`src/rtl/mips_pkg.sv`:
```
// rtl/mips_pkg.sv - shared MIPS pipeline constants: vectors and PCSrc codes
package mips_pkg;

   // Default vector addresses; bit31 set means kernel mode
   localparam logic [31:0] RESET_VEC_DEF = 32'h8000_0000;
   localparam logic [31:0] IRQ_VEC_DEF   = 32'h8000_0004;
   localparam logic [31:0] EXC_VEC_DEF   = 32'h8000_0008;

   // PCSrc codes produced by the ID-stage decoder
   localparam logic [2:0] PCSRC_SEQ = 3'b000;
   localparam logic [2:0] PCSRC_J   = 3'b001;
   localparam logic [2:0] PCSRC_JR  = 3'b010;
   localparam logic [2:0] PCSRC_IRQ = 3'b100;
   localparam logic [2:0] PCSRC_EXC = 3'b101;

   // +4 on the low 31 bits only: wraps 7FFF_FFFC to 0 and never changes the mode bit
   function automatic logic [31:0] add4_keep_mode(input logic [31:0] a);
      return {a[31], a[30:0] + 31'd4};
   endfunction

endpackage

```
`src/rtl/pc_sequencer_if.sv`:
```
// rtl/pc_sequencer_if.sv - pipeline-side signals of the PC stage
interface pc_sequencer_if;

   logic        stall;
   logic [2:0]  pc_src;
   logic [25:0] jump_target;
   logic [31:0] jr_target;
   logic [31:0] pc_id;
   logic        id_valid;
   logic        branch_taken;
   logic [31:0] branch_target;

   logic [31:0] pc;
   logic [31:0] pc_plus4;
   logic        irq_req;
   logic [31:0] epc;
   logic        flush_if_id;
   logic        flush_id_ex;

   // Pipeline side: drives decode/EX controls, consumes PC and strobes
   modport master (
      output stall, pc_src, jump_target, jr_target, pc_id, id_valid,
             branch_taken, branch_target,
      input  pc, pc_plus4, irq_req, epc, flush_if_id, flush_id_ex
   );

   // PC stage side
   modport slave (
      input  stall, pc_src, jump_target, jr_target, pc_id, id_valid,
             branch_taken, branch_target,
      output pc, pc_plus4, irq_req, epc, flush_if_id, flush_id_ex
   );

endinterface

```
`src/rtl/irq_sync.sv`:
```
// rtl/irq_sync.sv - two-flop synchroniser with asynchronous active-low clear
module irq_sync (
   input  logic clk,
   input  logic reset,
   input  logic d,
   output logic q
);

   logic meta;

   // Two-stage capture of the asynchronous level into the clk domain
   always_ff @(posedge clk or negedge reset) begin
      if (!reset) begin
         meta <= 1'b0;
         q    <= 1'b0;
      end else begin
         meta <= d;
         q    <= meta;
      end
   end

endmodule

```
`src/rtl/pc_sequencer.sv`:
```
// rtl/pc_sequencer.sv - fetch PC register, next-PC select, IRQ gating, EPC and flushes
module pc_sequencer
   import mips_pkg::*;
#(
   parameter logic [31:0] RESET_VEC = RESET_VEC_DEF,
   parameter logic [31:0] IRQ_VEC   = IRQ_VEC_DEF,
   parameter logic [31:0] EXC_VEC   = EXC_VEC_DEF
) (
   input  logic           clk,
   input  logic           reset,
   input  logic           irq_raw,
   pc_sequencer_if.slave  bus
);

   logic [31:0] pc_q;
   logic [31:0] epc_q;
   logic [31:0] pc_next;
   logic [31:0] epc_next;
   logic [31:0] pc_plus4_w;
   logic [31:0] pc_id_plus4;
   logic        irq_s;
   logic        id_redirect;

   irq_sync u_irq_sync (
      .clk   (clk),
      .reset (reset),
      .d     (irq_raw),
      .q     (irq_s)
   );

   assign pc_plus4_w  = add4_keep_mode(pc_q);
   assign pc_id_plus4 = add4_keep_mode(bus.pc_id);

   // Codes 011/110/111 fall through to sequential and do not flush
   assign id_redirect = (bus.pc_src == PCSRC_J)   || (bus.pc_src == PCSRC_JR) ||
                        (bus.pc_src == PCSRC_IRQ) || (bus.pc_src == PCSRC_EXC);

   // Next PC and EPC: EX branch beats stall, stall beats every ID redirect
   always_comb begin
      pc_next  = pc_plus4_w;
      epc_next = epc_q;
      if (bus.branch_taken) begin
         // Branches stay in the mode of the branching instruction
         pc_next = {bus.pc_id[31], bus.branch_target[30:0]};
      end else if (bus.stall) begin
         pc_next = pc_q;
      end else begin
         case (bus.pc_src)
            PCSRC_IRQ: begin
               pc_next  = IRQ_VEC;
               epc_next = bus.pc_id;
            end
            PCSRC_EXC: begin
               pc_next  = EXC_VEC;
               epc_next = pc_id_plus4;
            end
            PCSRC_J: begin
               pc_next = {bus.pc_id[31], pc_id_plus4[30:28], bus.jump_target, 2'b00};
            end
            PCSRC_JR: begin
               // User code can never raise the mode bit through a register jump
               pc_next = {bus.jr_target[31] & bus.pc_id[31], bus.jr_target[30:0]};
            end
            default: begin
               pc_next = pc_plus4_w;
            end
         endcase
      end
   end

   // PC and EPC registers
   always_ff @(posedge clk or negedge reset) begin
      if (!reset) begin
         pc_q  <= RESET_VEC;
         epc_q <= 32'h0000_0000;
      end else begin
         pc_q  <= pc_next;
         epc_q <= epc_next;
      end
   end

   assign bus.pc          = pc_q;
   assign bus.pc_plus4    = pc_plus4_w;
   assign bus.epc         = epc_q;
   assign bus.irq_req     = irq_s & bus.id_valid & ~bus.pc_id[31] & ~bus.stall & ~bus.branch_taken;
   assign bus.flush_if_id = bus.branch_taken | (~bus.stall & id_redirect);
   assign bus.flush_id_ex = bus.branch_taken;

endmodule

```
`src/flat_wrapper.sv`:
```
// flat-port wrapper written by rule: the top's interface ports become plain ports
module pc_sequencer_flat import mips_pkg::*;
#(
   parameter logic [31:0] RESET_VEC = RESET_VEC_DEF,
   parameter logic [31:0] IRQ_VEC   = IRQ_VEC_DEF,
   parameter logic [31:0] EXC_VEC   = EXC_VEC_DEF
)
  (clk, reset, irq_raw, bus_stall, bus_pc_src, bus_jump_target, bus_jr_target, bus_pc_id, bus_id_valid, bus_branch_taken, bus_branch_target, bus_pc, bus_pc_plus4, bus_irq_req, bus_epc, bus_flush_if_id, bus_flush_id_ex);
  pc_sequencer_if bus_i ();
  input  logic clk;
  input  logic reset;
  input  logic irq_raw;
  input wire logic [$bits(bus_i.stall)-1:0] bus_stall;
  input wire logic [$bits(bus_i.pc_src)-1:0] bus_pc_src;
  input wire logic [$bits(bus_i.jump_target)-1:0] bus_jump_target;
  input wire logic [$bits(bus_i.jr_target)-1:0] bus_jr_target;
  input wire logic [$bits(bus_i.pc_id)-1:0] bus_pc_id;
  input wire logic [$bits(bus_i.id_valid)-1:0] bus_id_valid;
  input wire logic [$bits(bus_i.branch_taken)-1:0] bus_branch_taken;
  input wire logic [$bits(bus_i.branch_target)-1:0] bus_branch_target;
  output wire logic [$bits(bus_i.pc)-1:0] bus_pc;
  output wire logic [$bits(bus_i.pc_plus4)-1:0] bus_pc_plus4;
  output wire logic [$bits(bus_i.irq_req)-1:0] bus_irq_req;
  output wire logic [$bits(bus_i.epc)-1:0] bus_epc;
  output wire logic [$bits(bus_i.flush_if_id)-1:0] bus_flush_if_id;
  output wire logic [$bits(bus_i.flush_id_ex)-1:0] bus_flush_id_ex;
  assign bus_i.stall = bus_stall;
  assign bus_i.pc_src = bus_pc_src;
  assign bus_i.jump_target = bus_jump_target;
  assign bus_i.jr_target = bus_jr_target;
  assign bus_i.pc_id = bus_pc_id;
  assign bus_i.id_valid = bus_id_valid;
  assign bus_i.branch_taken = bus_branch_taken;
  assign bus_i.branch_target = bus_branch_target;
  assign bus_pc = bus_i.pc;
  assign bus_pc_plus4 = bus_i.pc_plus4;
  assign bus_irq_req = bus_i.irq_req;
  assign bus_epc = bus_i.epc;
  assign bus_flush_if_id = bus_i.flush_if_id;
  assign bus_flush_id_ex = bus_i.flush_id_ex;
  pc_sequencer #(.RESET_VEC(RESET_VEC), .IRQ_VEC(IRQ_VEC), .EXC_VEC(EXC_VEC)) u_core (.clk(clk), .reset(reset), .irq_raw(irq_raw), .bus(bus_i));
endmodule
```
`config.mk`:
```
export PLATFORM = ihp-sg13g2
export DESIGN_NAME = pc_sequencer_flat
export DESIGN_NICKNAME = d
export VERILOG_FILES = /design/src/rtl/mips_pkg.sv /design/src/rtl/pc_sequencer_if.sv /design/src/rtl/irq_sync.sv /design/src/rtl/pc_sequencer.sv /design/src/flat_wrapper.sv
export SDC_FILE = /design/constraint.sdc
export NUM_CORES = 1
export LEC_CHECK = 0
export BUFFER_PORTS_ARGS = -buffer_cell sg13g2_buf_2
export CORE_ASPECT_RATIO = 0.6
export CORE_MARGIN = 17
export CORE_UTILIZATION = 35
export DETAILED_ROUTE_END_ITERATION = 12
export SLEW_MARGIN = 20
export SYNTH_ARGS = -nofsm -noshare
export SYNTH_HDL_FRONTEND = slang
export SYNTH_SLANG_ARGS = --single-unit
```
`constraint.sdc`:
```
create_clock -name clk -period 1.7 [get_ports clk]
set_clock_uncertainty 0.2 [all_clocks]
set_input_delay 0.17 -clock clk [delete_from_list [all_inputs] [get_ports clk]]
set_output_delay 0.17 -clock clk [all_outputs]
set_load 0.005 [all_outputs]
```
Yosys cells after proc, flatten, opt, wreduce, memory -nomap -nowiden
Index checks and enable logic that the tools add are counted.
- input bits: 131
- flip-flop bits (word level): 66
- output and inout bits: 99
- mux-type cells: 4
- equal/unequal tests: 5
- $add $sub $neg: 2
- bitwise gates (word level): 10
- reduce and logical (&&, ||, !) cells: 7
- operator list (kind ; number):
    32-bit one-hot mux with 4 select lines ; 1
    32-bit two-way mux ; 2
    32-bit one-hot mux with 2 select lines ; 1
    31-bit by 3-bit adder with 31-bit output (second input constant) ; 2
    1-bit bitwise AND ; 6
    3-bit == test (second input constant) ; 2
    5-bit nonzero test ; 1
    3-bit by 1-bit == test with 1-bit output (second input constant) ; 1
    3-bit by 2-bit == test with 1-bit output (second input constant) ; 1
    1-bit logical OR ; 3
    1-bit NOT ; 3
    3-bit AND reduction ; 1
    2-bit by 1-bit inequality test with 1-bit output (second input constant) ; 1
    2-bit AND reduction ; 1
    2-bit nonzero test ; 1
    1-bit bitwise OR ; 1

Depth between registers and ports, before layout
Gate-level depths: netlist (run 1).
- depth in word-level cells: 6
- mapped depth: 9
- depth with buffers taken out: 6

Cells and area by module
A second synthesis (run 1) with hierarchy kept.
- cell total of the unflattened synthesis: 597
- area total of the unflattened synthesis: 8652.5 µm²
- by module, submodules not included (module ; seq. area each (µm²) ; times used ; cells each ; area an instance (µm²)):
    pc_sequencer ; 3135.3 ; 1 ; 595 ; 8554.6
    irq_sync ; 98.0 ; 1 ; 2 ; 98.0

Worst setup path after synthesis (run 1)
No wires, ideal clock.
- path kind: reg2reg
- start point: register u_core.pc_q[2] (netlist: u_core.bus.pc[2])
- end point: register u_core.pc_q[22] (netlist: u_core.bus.pc[22])
- arrival: 1.312 ns
- setup time: 0.117 ns
- slack: 0.071 ns
- cell stages (with the launch flop): 9
- path buffers: 2
- path through: dfrbpq_1 -> buf_4 -> and4_1 -> and3_1 -> buf_1 -> nand4_1 -> or3_1 -> a221oi_1 -> a21o_1
- cells in the longest elaborated chain, start to end: 4
- RTL lines (item ; RTL line ; text):
    start, declared ; pc_sequencer.sv:15 ; logic [31:0] pc_q;
    start signal, assigned ; pc_sequencer.sv:77 ; pc_q <= pc_next;
    31-bit by 3-bit adder with 31-bit output ; mips_pkg.sv:18 ; return {a[31], a[30:0] + 31'd4};
    32-bit one-hot mux with 4 select lines ; pc_sequencer.sv:48 ; case (bus.pc_src)
    32-bit two-way mux ; pc_sequencer.sv:45 ; end else if (bus.stall) begin
    32-bit two-way mux ; pc_sequencer.sv:42 ; if (bus.branch_taken) begin
Every way passes these cells. The select of a mux whose other input is x is not followed.
A chain may end at the register's enable or synchronous reset.

Worst setup path after layout (run 1)
- start point: register u_core.pc_q[17] (netlist: u_core.bus.pc[17])
- end point: output bus_pc_plus4[23]
- cells in the longest elaborated chain, start to end: 1
- RTL lines (item ; RTL line ; text):
    31-bit by 3-bit adder with 31-bit output ; mips_pkg.sv:18 ;
    end, declared ; flat_wrapper.sv:22 ; output wire logic [$bits(bus_i.pc_plus4)-1:0] bus_pc_plus4;
Every way passes these cells.

==> impl_summary.txt, run 1 <==
----------------------------------------------------
[Clock tree]
  Clk slew on worst S/H paths ... 0.03 ns
  Clock latency reported for the late side of the worst-skew pair ... 0.29 ns
  Number of buffers created by CTS ... 17
  Clock Sink Count ... 66
  Buffer cell driving the clock tree root ... buf_8
  Deepest level of the CTS H-tree ... 4
  CTS tree ... done
  Max Root-Sink Buffers ... 2

[Die]
  Overall die height ... 155 µm
  Count of boundary I/O pins ... 230
  Die X ... 236 µm
  Initial core utilization ... 36.3%
  Area enclosed by the die boundary ... 36600 µm²
  # Taps ... 0
  Total core area ... 23600 µm²
  Site row count ... 31

[Synth]
  Synth cell types ... 33
  Syn Area/Cell ... 14.6 µm²
  Yosys synthesis warning count ... 1
  Summed instance area of the synthesized netlist ... 8570 µm²
  Syn nets ... 718
  Number of register bits inferred by synthesis ... 66
  Sequential fraction of the synthesis area ... 37.7%
  Count of mapped cells out of synthesis ... 587

[Routing]
  Starting DRC count in detailed routing ... 403
  Count of TritonRoute iterations in the first routing pass ... 7
  Residual DRC count ... 0
  Total number of vias ... 6204
  Via/cell ratio ... 5.90
  Post-route antenna net violation count ... 0
  Average wire length per cell after detail routing ... 30.4 µm
  Overall routed net length ... 31.9 mm

[Setup path]
  Kind of start point of the critical path ... flop
  Crit path DAT ... 1.55 ns
  Largest fanout on the critical path ... 3
  Data required time of the critical path ... 1.33 ns
  Setup CP Type ... flop to output port
  Kind of end point of the critical path ... output port

[Power]
  Highest ir drop seen on vdd ... 0.0142 V
  Seq pwr share ... 43.5%
  Total power per unit cell area ... 407 nW/µm²
  Proportion of total power due to net switching ... 22.4%
  Internal portion of total power ... 4.45 mW
  Gate power share ... 21.2%
  Leakage power summed over all cells ... 718 nW
  Clock share of power ... 35.4%
  Pwr Total ... 5.73 mW
  Net switching power ... 1.28 mW

[Placed design]
  Detailed Place HPWL ... 23.8 mm
  Buffers added on ports ... 228
  Last weighted congestion value of the routability-driven placer ... 0.522

[Min path]
  Hold crit path type ... flop to flop

[Global route]
  GRT Resource Usage Total ... 11.0%
  Via count of the first global-routing pass ... 6308
  Number of antenna violations at the first check in global routing ... 0
  Wire length of the first global-routing pass ... 45.9 mm
  Largest net degree at the start of global routing ... 17
  Leftover overflow at the end of global routing ... 0

[Timing]
  Max-fanout violation count ... 1
  Final worst slack ... -0.220 ns
  Setup TNS ... -2.36 ns
  Highest clock rate ... 521 MHz
  Number of max-slew violations in the final report ... 0
  Final number of setup-violating endpoints ... 24
  Final hold viol count ... 0
  Min Tclk post-route ... 1.92 ns
  Actual transition at the worst max-transition pin ... 0.285 ns
  Setup repair after global routing missed its margin ... true
  Period Utilization, post-route ... 113%
  Worst slew margin relative to its limit ... 88.6%

[Finish]
  Layout net count ... 1170
  Number of diodes ... 0
  Share of layout cells above drive strength 1 ... 32.2%
  Layout overhead on the synthesized area ... 64.4%

[Flow run]
  Count of maximum capacitance violations ... 0

[Run status]
  Result of the run ... complete, but fails checks
  Failing checks ... fanout limit, setup timing

----------------------------------------------------
-- cell type report --
class,count,area (µm²)
clock buffer,17,749
clock inverter,14,76.2
fill,1271,9540
inverter,29,160
multi-input combinational,439,4720
sequential,66,3250
timing repair buffer,486,5130
-- power groups by stage --
stage	clock, mW	combinational (mW)	sequential (mW)
after global placement	0	0.991	2.49
after detailed placement	0	1.00	2.50
after global routing	2.12	1.31	2.51
after CTS	2.06	1.17	2.49
after floorplan	0	0.418	2.50
final	2.03	1.21	2.49
-- flip-flops by register name, indices dropped and copies added (netlist names) --
name,count
u_core.u_irq_sync.q,1
u_core.bus.epc,32
u_core.bus.pc,32
u_core.u_irq_sync.meta,1
-- cells in the mapped netlist --
cell	instances	area, µm²
a21o_1	12	152
a21oi_1	19	172
a221oi_1	38	552
a22oi_1	11	119
and2_1	9	81.6
and3_1	10	127
and4_1	4	58.1
buf_1	41	298
buf_16	2	90.7
buf_2	3	27.2
buf_4	3	43.5
buf_8	4	94.3
dfrbpq_1	66	3230
inv_1	29	158
mux2_1	5	90.7
nand2_1	63	457
nand2b_1	12	109
nand3_1	26	236
nand3b_1	7	88.9
nand4_1	21	229
nor2_1	34	247
nor2_2	1	10.9
nor2b_1	8	72.6
nor3_1	17	154
nor3_2	1	16.3
nor4_1	5	54.4
nor4_2	1	21.8
o21ai_1	65	590
or2_1	5	45.4
or3_1	2	25.4
or4_1	1	14.5
xnor2_1	39	566
xor2_1	23	334
-- worst paths after layout --
| path | depth (start not counted) | slack [ns] | to | startpoint |
|---|---|---|---|---|
| max reg2reg | 12 | -0.11 | u_core.bus.pc[20] | u_core.bus.pc[17] |
| min | 0 | 0.0009 | u_core.u_irq_sync.q | u_core.u_irq_sync.meta |
| min in group asynchronous | 2 | 0.31 | u_core.bus.pc[4] | reset |
| min reg2reg | 0 | 0.0009 | u_core.u_irq_sync.q | u_core.u_irq_sync.meta |
| max in group asynchronous | 4 | 0.56 | u_core.bus.pc[18] | reset |
| max | 8 | -0.22 | bus_pc_plus4[23] | u_core.bus.pc[17] |
-- per-layer routing --
metal / routed length, µm / share of wire, % / global-route usage (%) / vias to the layer above
Metal1: - / - / - / 3037
Metal2: 16300 / 51 / 26.4 / 2921
Metal3: 14100 / 44 / 18.2 / 244
Metal4: 1520 / 4.8 / 0.419 / 2
Metal5: 17 / 0.053 / 0 / -
-- metrics by stage --
step                      setup slack (ns)  hold WS (ns)  util, %  cells  cell area (µm²)
after floorplan                     0.0712       -0.0164        -    587             8570
after global placement              0.0326       -0.0135     46.5    872            11000
after detailed placement            0.0259      -0.00672     46.5    872            11000
after CTS                           -0.193     0.0000266     58.3   1038            13800
after global routing                -0.301       0.00565     59.6   1051            14100
final                               -0.220      0.000902     59.6   1051            14100
-- cells in the final DEF, fill, tap and decap left out, types with 3 or more instances in the layout --
cell type,n
and3_1,8
nand2b_1,12
nand3_1,26
nor2_2,6
nand3b_1,7
buf_1,103
buf_8,9
buf_2,272
buf_4,5
and2_2,3
dfrbpq_1,57
nor2b_1,6
xor2_1,23
o21ai_1,65
a21o_1,12
dfrbpq_2,9
a22oi_1,11
inv_1,42
and2_1,6
mux2_1,5
nor3_1,15
and4_1,4
buf_16,18
dlygate4sd3_1,96
nand2_2,4
a21oi_1,19
nand4_1,21
or2_1,5
a221oi_1,38
nor4_2,4
nor3_2,3
xnor2_1,39
nand2_1,59
nor2_1,29
-- timing repair --
item,CTS,global route
setup buffers,39,30
hold buffers,96,2
pin swaps,28,32
resized for setup,29,45
endpoints found under the setup margin,21,43
hold endpoints to repair,67,1
-- critical path, cell delays in order (launching register included) --
cell and delay, ns:
dfrbpq_1 0.18, nand4_1 0.23, nor3_2 0.23, buf_1 0.12
nand3_1 0.09, buf_2 0.11, nor2_2 0.08, xor2_1 0.12
buf_2 0.10
-- kinds of logic (layout without fill, tap and decap cells) --
family | after synthesis | in the layout | synth area share, %
AOI/OAI and AO/OA | 145 | 145 | 18.5
xor gates and xnor gates | 62 | 62 | 10.5
buffers and inverters | 82 | 546 | 8.30
DFF | 66 | 66 | 37.7
muxes | 5 | 5 | 1.06
and+or+nand+nor | 227 | 227 | 23.9
Power figures use the tool's default switching activity.
==> run 2, diff against run 1 <==
Settings changed: CORE_MARGIN 17 to 20.
==> run 2 against run 1 <==
Against the previous run:
- the flow still finishes with violations (fanout limit, setup timing)
- highest routed layer is now Metal4
- non-clock buffer count grew 33
- combinational power barely moved
- fmax is 3.3% higher
- critical path type unchanged
- hold slack improved by 0.0040 ns
- sequential cell count unchanged
- sequential share of layout area decreased by 0.33 points
- routed wire length grew 1.8%
- register-to-register slack lost 0.03 ns
- die area increased by 6.5%
- largest power group unchanged
- first-iteration DRC count is 6.7% lower
- critical path depth is the same
- count of clock-buffer cells in the layout unchanged
==> impl_summary.txt, run 2 (same netlist as run 1, synthesis figures left out) <==
----------------------------------------------------
[Global route]
  Number of antenna violations at the first check in global routing ... 0 (unchanged)
  Wire length of the first global-routing pass ... 47.5 mm (was 45.9 mm)
  Leftover overflow at the end of global routing ... 0 (unchanged)
  GRT Resource Usage Total ... 10.8% (was 11.0%)
  Largest net degree at the start of global routing ... 17 (unchanged)
  Via count of the first global-routing pass ... 6323 (was 6308)

[Power]
  Gate power share ... 21.4% (was 21.2%)
  Clock share of power ... 35.3% (was 35.4%)
  Internal portion of total power ... 4.47 mW (was 4.45 mW)
  Proportion of total power due to net switching ... 22.5% (was 22.4%)
  Total power per unit cell area ... 402 nW/µm² (was 407 nW/µm²)
  Leakage power summed over all cells ... 702 nW (was 718 nW)
  Net switching power ... 1.30 mW (was 1.28 mW)
  Highest ir drop seen on vdd ... 0.00580 V (was 0.0142 V)
  Seq pwr share ... 43.3% (was 43.5%)

[Die]
  Site row count ... 31 (unchanged)
  Initial core utilization ... 36.3% (unchanged)
  Count of boundary I/O pins ... 230 (unchanged)
  Overall die height ... 161 µm (was 155 µm)
  Total core area ... 23600 µm² (unchanged)
  Area enclosed by the die boundary ... 39000 µm² (was 36600 µm²)
  # Taps ... 0 (unchanged)
  Die X ... 242 µm (was 236 µm)

[Placed design]
  Buffers added on ports ... 228 (unchanged)
  Last weighted congestion value of the routability-driven placer ... 0.528 (was 0.522)
  Detailed Place HPWL ... 24.6 mm (was 23.8 mm)
  Cell total after placement ... 873 (was 872)

[Finish]
  Layout net count ... 1203 (was 1170)
  Share of layout cells above drive strength 1 ... 30.2% (was 32.2%)
  Layout overhead on the synthesized area ... 67.4% (was 64.4%)
  Most common cell after layout, fill and taps aside ... buf_2 (unchanged)
  Filler instances ... 1257 (was 1271)
  Post-Route Utilization ... 60.7% (was 59.6%)
  Most used cells in the layout excluding fill and tap cells ... buf_2 (255), buf_1 (150), dlygate4sd3_1 (97) (was buf_2 (272), buf_1 (103), dlygate4sd3_1 (96))
  Number of diodes ... 0 (unchanged)
  Non-filler cells, final ... 1084 (was 1051)

[Timing]
  Period Utilization, post-route ... 109% (was 113%)
  Setup repair after global routing missed its margin ... true (unchanged)
  Actual transition at the worst max-transition pin ... 0.416 ns (was 0.285 ns)
  Worst slew margin relative to its limit ... 83.4% (was 88.6%)
  Setup TNS ... -1.57 ns (was -2.36 ns)
  Min Tclk post-route ... 1.86 ns (was 1.92 ns)
  Final worst slack ... -0.158 ns (was -0.220 ns)
  Highest clock rate ... 538 MHz (was 521 MHz)
  Number of max-slew violations in the final report ... 0 (unchanged)
  Final number of setup-violating endpoints ... 23 (was 24)
  Max-fanout violation count ... 1 (unchanged)
  Final hold viol count ... 0 (unchanged)

[Min path]
  Number of cells on the worst hold path ... 3 (was 0)
  Hold crit path type ... primary input to flop (was flop to flop)

[Setup path]
  Largest fanout on the critical path ... 4 (was 3)
  Kind of start point of the critical path ... flop (unchanged)
  Kind of end point of the critical path ... output port (unchanged)
  Crit-path cells ... and4_1 -> and3_2 -> buf_1 -> nand3_1 -> buf_4 -> nor2_2 -> xor2_1 -> buf_2 (was nand4_1 -> nor3_2 -> buf_1 -> nand3_1 -> buf_2 -> nor2_2 -> xor2_1 -> buf_2)
  Data required time of the critical path ... 1.33 ns (about the same)
  Slowest CP cell ... dfrbpq_2 (was nand4_1)
  Setup CP Type ... flop to output port (unchanged)
  Largest stage delay, worst path ... 0.19 ns (was 0.23 ns)
  Reg2reg path depth ... 11 (was 12)
  Crit path DAT ... 1.49 ns (was 1.55 ns)

[Routing]
  Post-route antenna net violation count ... 0 (unchanged)
  Overall routed net length ... 32.5 mm (was 31.9 mm)
  Starting DRC count in detailed routing ... 376 (was 403)
  Residual DRC count ... 0 (unchanged)
  Total number of vias ... 6343 (was 6204)
  Via/cell ratio ... 5.85 (was 5.90)
  Count of TritonRoute iterations in the first routing pass ... 4 (was 7)
  Average wire length per cell after detail routing ... 29.9 µm (was 30.4 µm)

[Clock tree]
  CTS tree ... done (unchanged)
  Buffer cell driving the clock tree root ... buf_8 (unchanged)
  Clk slew on worst S/H paths ... 0.03 ns (about the same)
  Clock Sink Count ... 66 (unchanged)
  Clock latency reported for the late side of the worst-skew pair ... 0.29 ns (about the same)
  Number of buffers created by CTS ... 17 (unchanged)
  Max Root-Sink Buffers ... 2 (unchanged)
  Deepest level of the CTS H-tree ... 4 (unchanged)

[Run status]
  Failing checks ... fanout limit, setup timing (unchanged)
  Result of the run ... complete, but fails checks (unchanged)

[Flow run]
  Count of maximum capacitance violations ... 0 (unchanged)

----------------------------------------------------
## run 2: final timing paths
kind / start / endpoint / slack (ns)
min reg2reg: u_core.bus.epc[3] / u_core.bus.epc[3] / 0.08
min in group asynchronous: reset / u_core.bus.epc[15] / 0.27
max: u_core.bus.pc[3] / bus_pc_plus4[23] / -0.16
max reg2reg: u_core.bus.pc[23] / u_core.bus.pc[29] / -0.14
min: bus_stall / u_core.bus.pc[5] / 0.005
max in group asynchronous: reset / u_core.bus.pc[14] / 0.46
## run 2: power groups by stage
stage | Combinational (mW) | Sequential, mW | Clock (mW)
CTS | 1.19 | 2.49 | 2.07
global placement | 0.991 | 2.50 | 0
floorplan | 0.418 | 2.50 | 0
global route | 1.34 | 2.51 | 2.15
finish | 1.23 | 2.50 | 2.04
detailed placement | 0.999 | 2.50 | 0
## run 2: layout make-up
class                   count  area, µm²  share of cell area [%]
clock buffers              17        749                    5.23
repair buffers            519       5390                    37.6
clock inverters            14       76.2                   0.531
flip-flops and latches     66       3260                    22.7
inverters                  29        160                    1.11
multi-input cells         439       4700                    32.8
## run 2: routing by layer
layer	part of all wire (%)	routed length [µm]	vias to the layer above	track usage (%)
Metal5	0	0	-	0
Metal4	5.3	1740	0	0.586
Metal3	42	13700	267	16.7
Metal2	52	17000	2968	27.1
Metal1	-	-	3108	-
## run 2: repair_timing
| action | CTS | global route |
|---|---|---|
| setup buffers | 61 | 38 |
| hold buffers | 99 | 0 |
| hold endpoints to repair | 67 | 0 |
| setup endpoints to repair | 21 | 43 |
| pin swaps | 30 | 41 |
| gates resized for setup | 34 | 41 |
## run 2: per-stage QoR
| step | hold slack [ns] | setup WS [ns] | power, mW | cell area [µm²] |
|---|---|---|---|---|
| CTS | 0.00115 | -0.128 | 5.74 | 14000 |
| floorplan | -0.0164 | 0.0712 | 2.91 | 8570 |
| global placement | -0.0118 | 0.0429 | 3.49 | 11000 |
| detailed placement | -0.0109 | 0.00547 | 3.50 | 11000 |
| finish | 0.00492 | -0.158 | 5.77 | 14300 |
| global route | 0.0137 | -0.249 | 6.00 | 14300 |
## run 2: critical path, delay by kind of cell, from the launching register on
family	cells	cell delay, ns
AND/OR/NAND/NOR	4	0.58
XOR/XNOR	1	0.12
flip-flops	1	0.19
buffers and inverters	3	0.31
==> run 3, diff against run 2 <==
Settings changed: ABC_CLOCK_PERIOD_IN_PS set to 1700, GPL_TIMING_DRIVEN set to 0, HOLD_SLACK_MARGIN set to 0.08.
==> run 3 against run 2 <==
Against the previous run:
- first-iteration DRC count rose by 100%
- sequential cell count did not move
- largest power group unchanged
- largest cell class unchanged
- worst setup slack got worse by 0.19 ns
- fmax fell by 9.5%
- the run still ends with fanout limit, setup timing unresolved
==> impl_summary.txt, run 3 (same netlist as run 1, synthesis figures left out) <==
----------------------------------------------------
[Run status]
  Result of the run ... complete, but fails checks (unchanged)
  Failing checks ... fanout limit, setup timing (unchanged)

[Timing]
  Min Tclk post-route ... 2.05 ns (was 1.86 ns)
  Highest clock rate ... 487 MHz (was 538 MHz)
  Worst slew margin relative to its limit ... 82.6% (was 83.4%)
  Number of max-slew violations in the final report ... 0 (unchanged)
  Final worst slack ... -0.353 ns (was -0.158 ns)
  Actual transition at the worst max-transition pin ... 0.435 ns (was 0.416 ns)
  Period Utilization, post-route ... 121% (was 109%)
  Final number of setup-violating endpoints ... 30 (was 23)
  Setup repair after global routing missed its margin ... true (unchanged)
  Max-fanout violation count ... 1 (unchanged)
  Final hold viol count ... 0 (unchanged)

[Setup path]
  Sum of buffers and inverters on the critical path ... 4 (was 3)
  Slowest CP cell ... dfrbpq_1 (was dfrbpq_2)
  Setup CP Type ... flop to output port (unchanged)
  Largest fanout on the critical path ... 6 (was 4)
  Crit path DAT ... 1.68 ns (was 1.49 ns)
  Reg2reg path depth ... 12 (was 11)
  Kind of start point of the critical path ... flop (unchanged)
  Data required time of the critical path ... 1.33 ns (about the same)
  Largest stage delay, worst path ... 0.28 ns (was 0.19 ns)
  Crit-path cells ... nand3_1 -> buf_4 -> nor3_2 -> buf_2 -> nand3_1 -> buf_2 -> nor2_2 -> xor2_1 -> buf_2 (was and4_1 -> and3_2 -> buf_1 -> nand3_1 -> buf_4 -> nor2_2 -> xor2_1 -> buf_2)
  Kind of cell with the highest combined delay on the critical path ... buffers and inverters (was simple AND/OR/NAND/NOR gates)
  Most Frequent Cell on Critical Path ... buf_2
  Kind of end point of the critical path ... output port (unchanged)
  Depth of the critical timing path with buffers and inverters included ... 9 (was 8)

[Clock tree]
  Number of buffers created by CTS ... 17 (unchanged)
  Buffer cell driving the clock tree root ... buf_8 (unchanged)
  Clock latency reported for the late side of the worst-skew pair ... 0.29 ns (about the same)
  Clock Sink Count ... 66 (unchanged)
  Deepest level of the CTS H-tree ... 4 (unchanged)
  Max Root-Sink Buffers ... 2 (unchanged)
  Clk slew on worst S/H paths ... 0.03 ns (about the same)
  CTS tree ... done (unchanged)

[Global route]
  Number of antenna violations at the first check in global routing ... 0 (unchanged)
  GRT Resource Usage Total ... 12.4% (was 10.8%)
  Largest net degree at the start of global routing ... 17 (unchanged)
  Via count of the first global-routing pass ... 6767 (was 6323)
  Wire length of the first global-routing pass ... 53.2 mm (was 47.5 mm)
  Leftover overflow at the end of global routing ... 0 (unchanged)

[Power]
  Pwr Total ... 5.90 mW (was 5.77 mW)
  Total power per unit cell area ... 397 nW/µm² (was 402 nW/µm²)
  Highest ir drop seen on vdd ... 0.0117 V (was 0.00580 V)
  Leakage power summed over all cells ... 686 nW (was 702 nW)

[Finish]
  Summed area of non-filler cells in the final layout ... 14900 µm² (was 14300 µm²)
  Non-filler cells, final ... 1099 (was 1084)
  Total area of sequential cells ... 3270 µm² (was 3260 µm²)
  Most used cells in the layout excluding fill and tap cells ... buf_2 (250), buf_1 (130), dlygate4sd3_1 (130) (was buf_2 (255), buf_1 (150), dlygate4sd3_1 (97))
  Total area of multi-input combinational cells ... 4730 µm² (was 4700 µm²)
  Layout overhead on the synthesized area ... 73.5% (was 67.4%)
  Most common cell after layout, fill and taps aside ... buf_2 (unchanged)
  Layout net count ... 1218 (was 1203)
  Number of diodes ... 0 (unchanged)
  Filler instances ... 1213 (was 1257)
  Share of layout cells above drive strength 1 ... 30.9% (was 30.2%)

[Die]
  Initial core utilization ... 36.3% (unchanged)
  Overall die height ... 161 µm (unchanged)
  Total core area ... 23600 µm² (unchanged)
  Die X ... 242 µm (unchanged)
  Site row count ... 31 (unchanged)
  Area enclosed by the die boundary ... 39000 µm² (unchanged)
  Count of boundary I/O pins ... 230 (unchanged)
  # Taps ... 0 (unchanged)

[Placed design]
  Cell total after placement ... 852 (was 873)
  Last weighted congestion value of the routability-driven placer ... 0.527 (was 0.528)
  Buffers added on ports ... 221 (was 228)
  Detailed Place HPWL ... 26.9 mm (was 24.6 mm)
  DP Area ... 10900 µm² (was 11000 µm²)

[Flow run]
  Count of maximum capacitance violations ... 0 (unchanged)

[Routing]
  Via/cell ratio ... 6.36 (was 5.85)
  Count of TritonRoute iterations in the first routing pass ... 4 (unchanged)
  Residual DRC count ... 0 (unchanged)
  Post-route antenna net violation count ... 0 (unchanged)
  Average wire length per cell after detail routing ... 35.0 µm (was 29.9 µm)
  Overall routed net length ... 38.4 mm (was 32.5 mm)
  Total number of vias ... 6986 (was 6343)
  Starting DRC count in detailed routing ... 757 (was 376)

[Min path]
  Hold crit path type ... flop to flop (was primary input to flop)
  Number of cells on the worst hold path ... 2 (was 3)

----------------------------------------------------
[run 3: area by class of cell]
class / instances / area share [%]
plain buffers: 43 / 3.09
multi-input cells: 439 / 31.8
repair buffers: 491 / 36.5
clock buffers: 17 / 5.04
flip-flops and latches: 66 / 22.0
clock inverters: 14 / 0.513
inverters: 29 / 1.11
[run 3: layer usage]
layer / vias to the layer above / track usage [%] / wire length [µm]
Metal4: 20 / 1.30 / 4030
Metal3: 555 / 19.6 / 16300
Metal2: 3270 / 29.5 / 17900
Metal1: 3141 / - / -
Metal5: - / 0.400 / 270
[run 3: metrics by stage]
| stage | hold WS (ns) | util, % | worst slack [ns] | TNS [ns] |
|---|---|---|---|---|
| floorplan | -0.0164 | - | 0.0712 | 0 |
| global placement | -0.0131 | 44.8 | -0.340 | -7.90 |
| detailed placement | -0.0144 | 46.1 | -0.589 | -22.37 |
| CTS | 0.0827 | 60.6 | -0.134 | -1.91 |
| global route | 0.0956 | 62.9 | -0.383 | -5.26 |
| finish | 0.0814 | 62.9 | -0.353 | -3.85 |
[run 3: where the power goes]
| group | switching, mW | internal, mW |
|---|---|---|
| sequential | 0.136 | 2.40 |
| clock | 0.634 | 1.43 |
| combinational | 0.618 | 0.685 |
| total | 1.39 | 4.51 |
[run 3: path summary, 6_finish.rpt]
path                                   start                 end  slack, ns
max                        u_core.bus.pc[14]    bus_pc_plus4[23]      -0.35
min                        u_core.bus.epc[2]   u_core.bus.epc[2]       0.08
max reg2reg                u_core.bus.pc[14]   u_core.bus.pc[23]      -0.30
min reg2reg                u_core.bus.epc[2]   u_core.bus.epc[2]       0.08
max in group asynchronous              reset   u_core.bus.pc[28]       0.39
min in group asynchronous              reset  u_core.bus.epc[31]       0.40
[run 3: worst min-delay path, delay by kind of cell (launching register included)]
kind             cells  cell delay (ns)
flip-flops           1             0.17
AND/OR/NAND/NOR      1             0.04
AO/OA/AOI/OAI        1             0.04
[run 3: timing repair]
action,CTS,global route
resized for setup,45,61
setup endpoints to repair,52,69
setup buffers,50,54
pin swaps,31,47
hold buffers,129,3
hold endpoints to repair,67,4
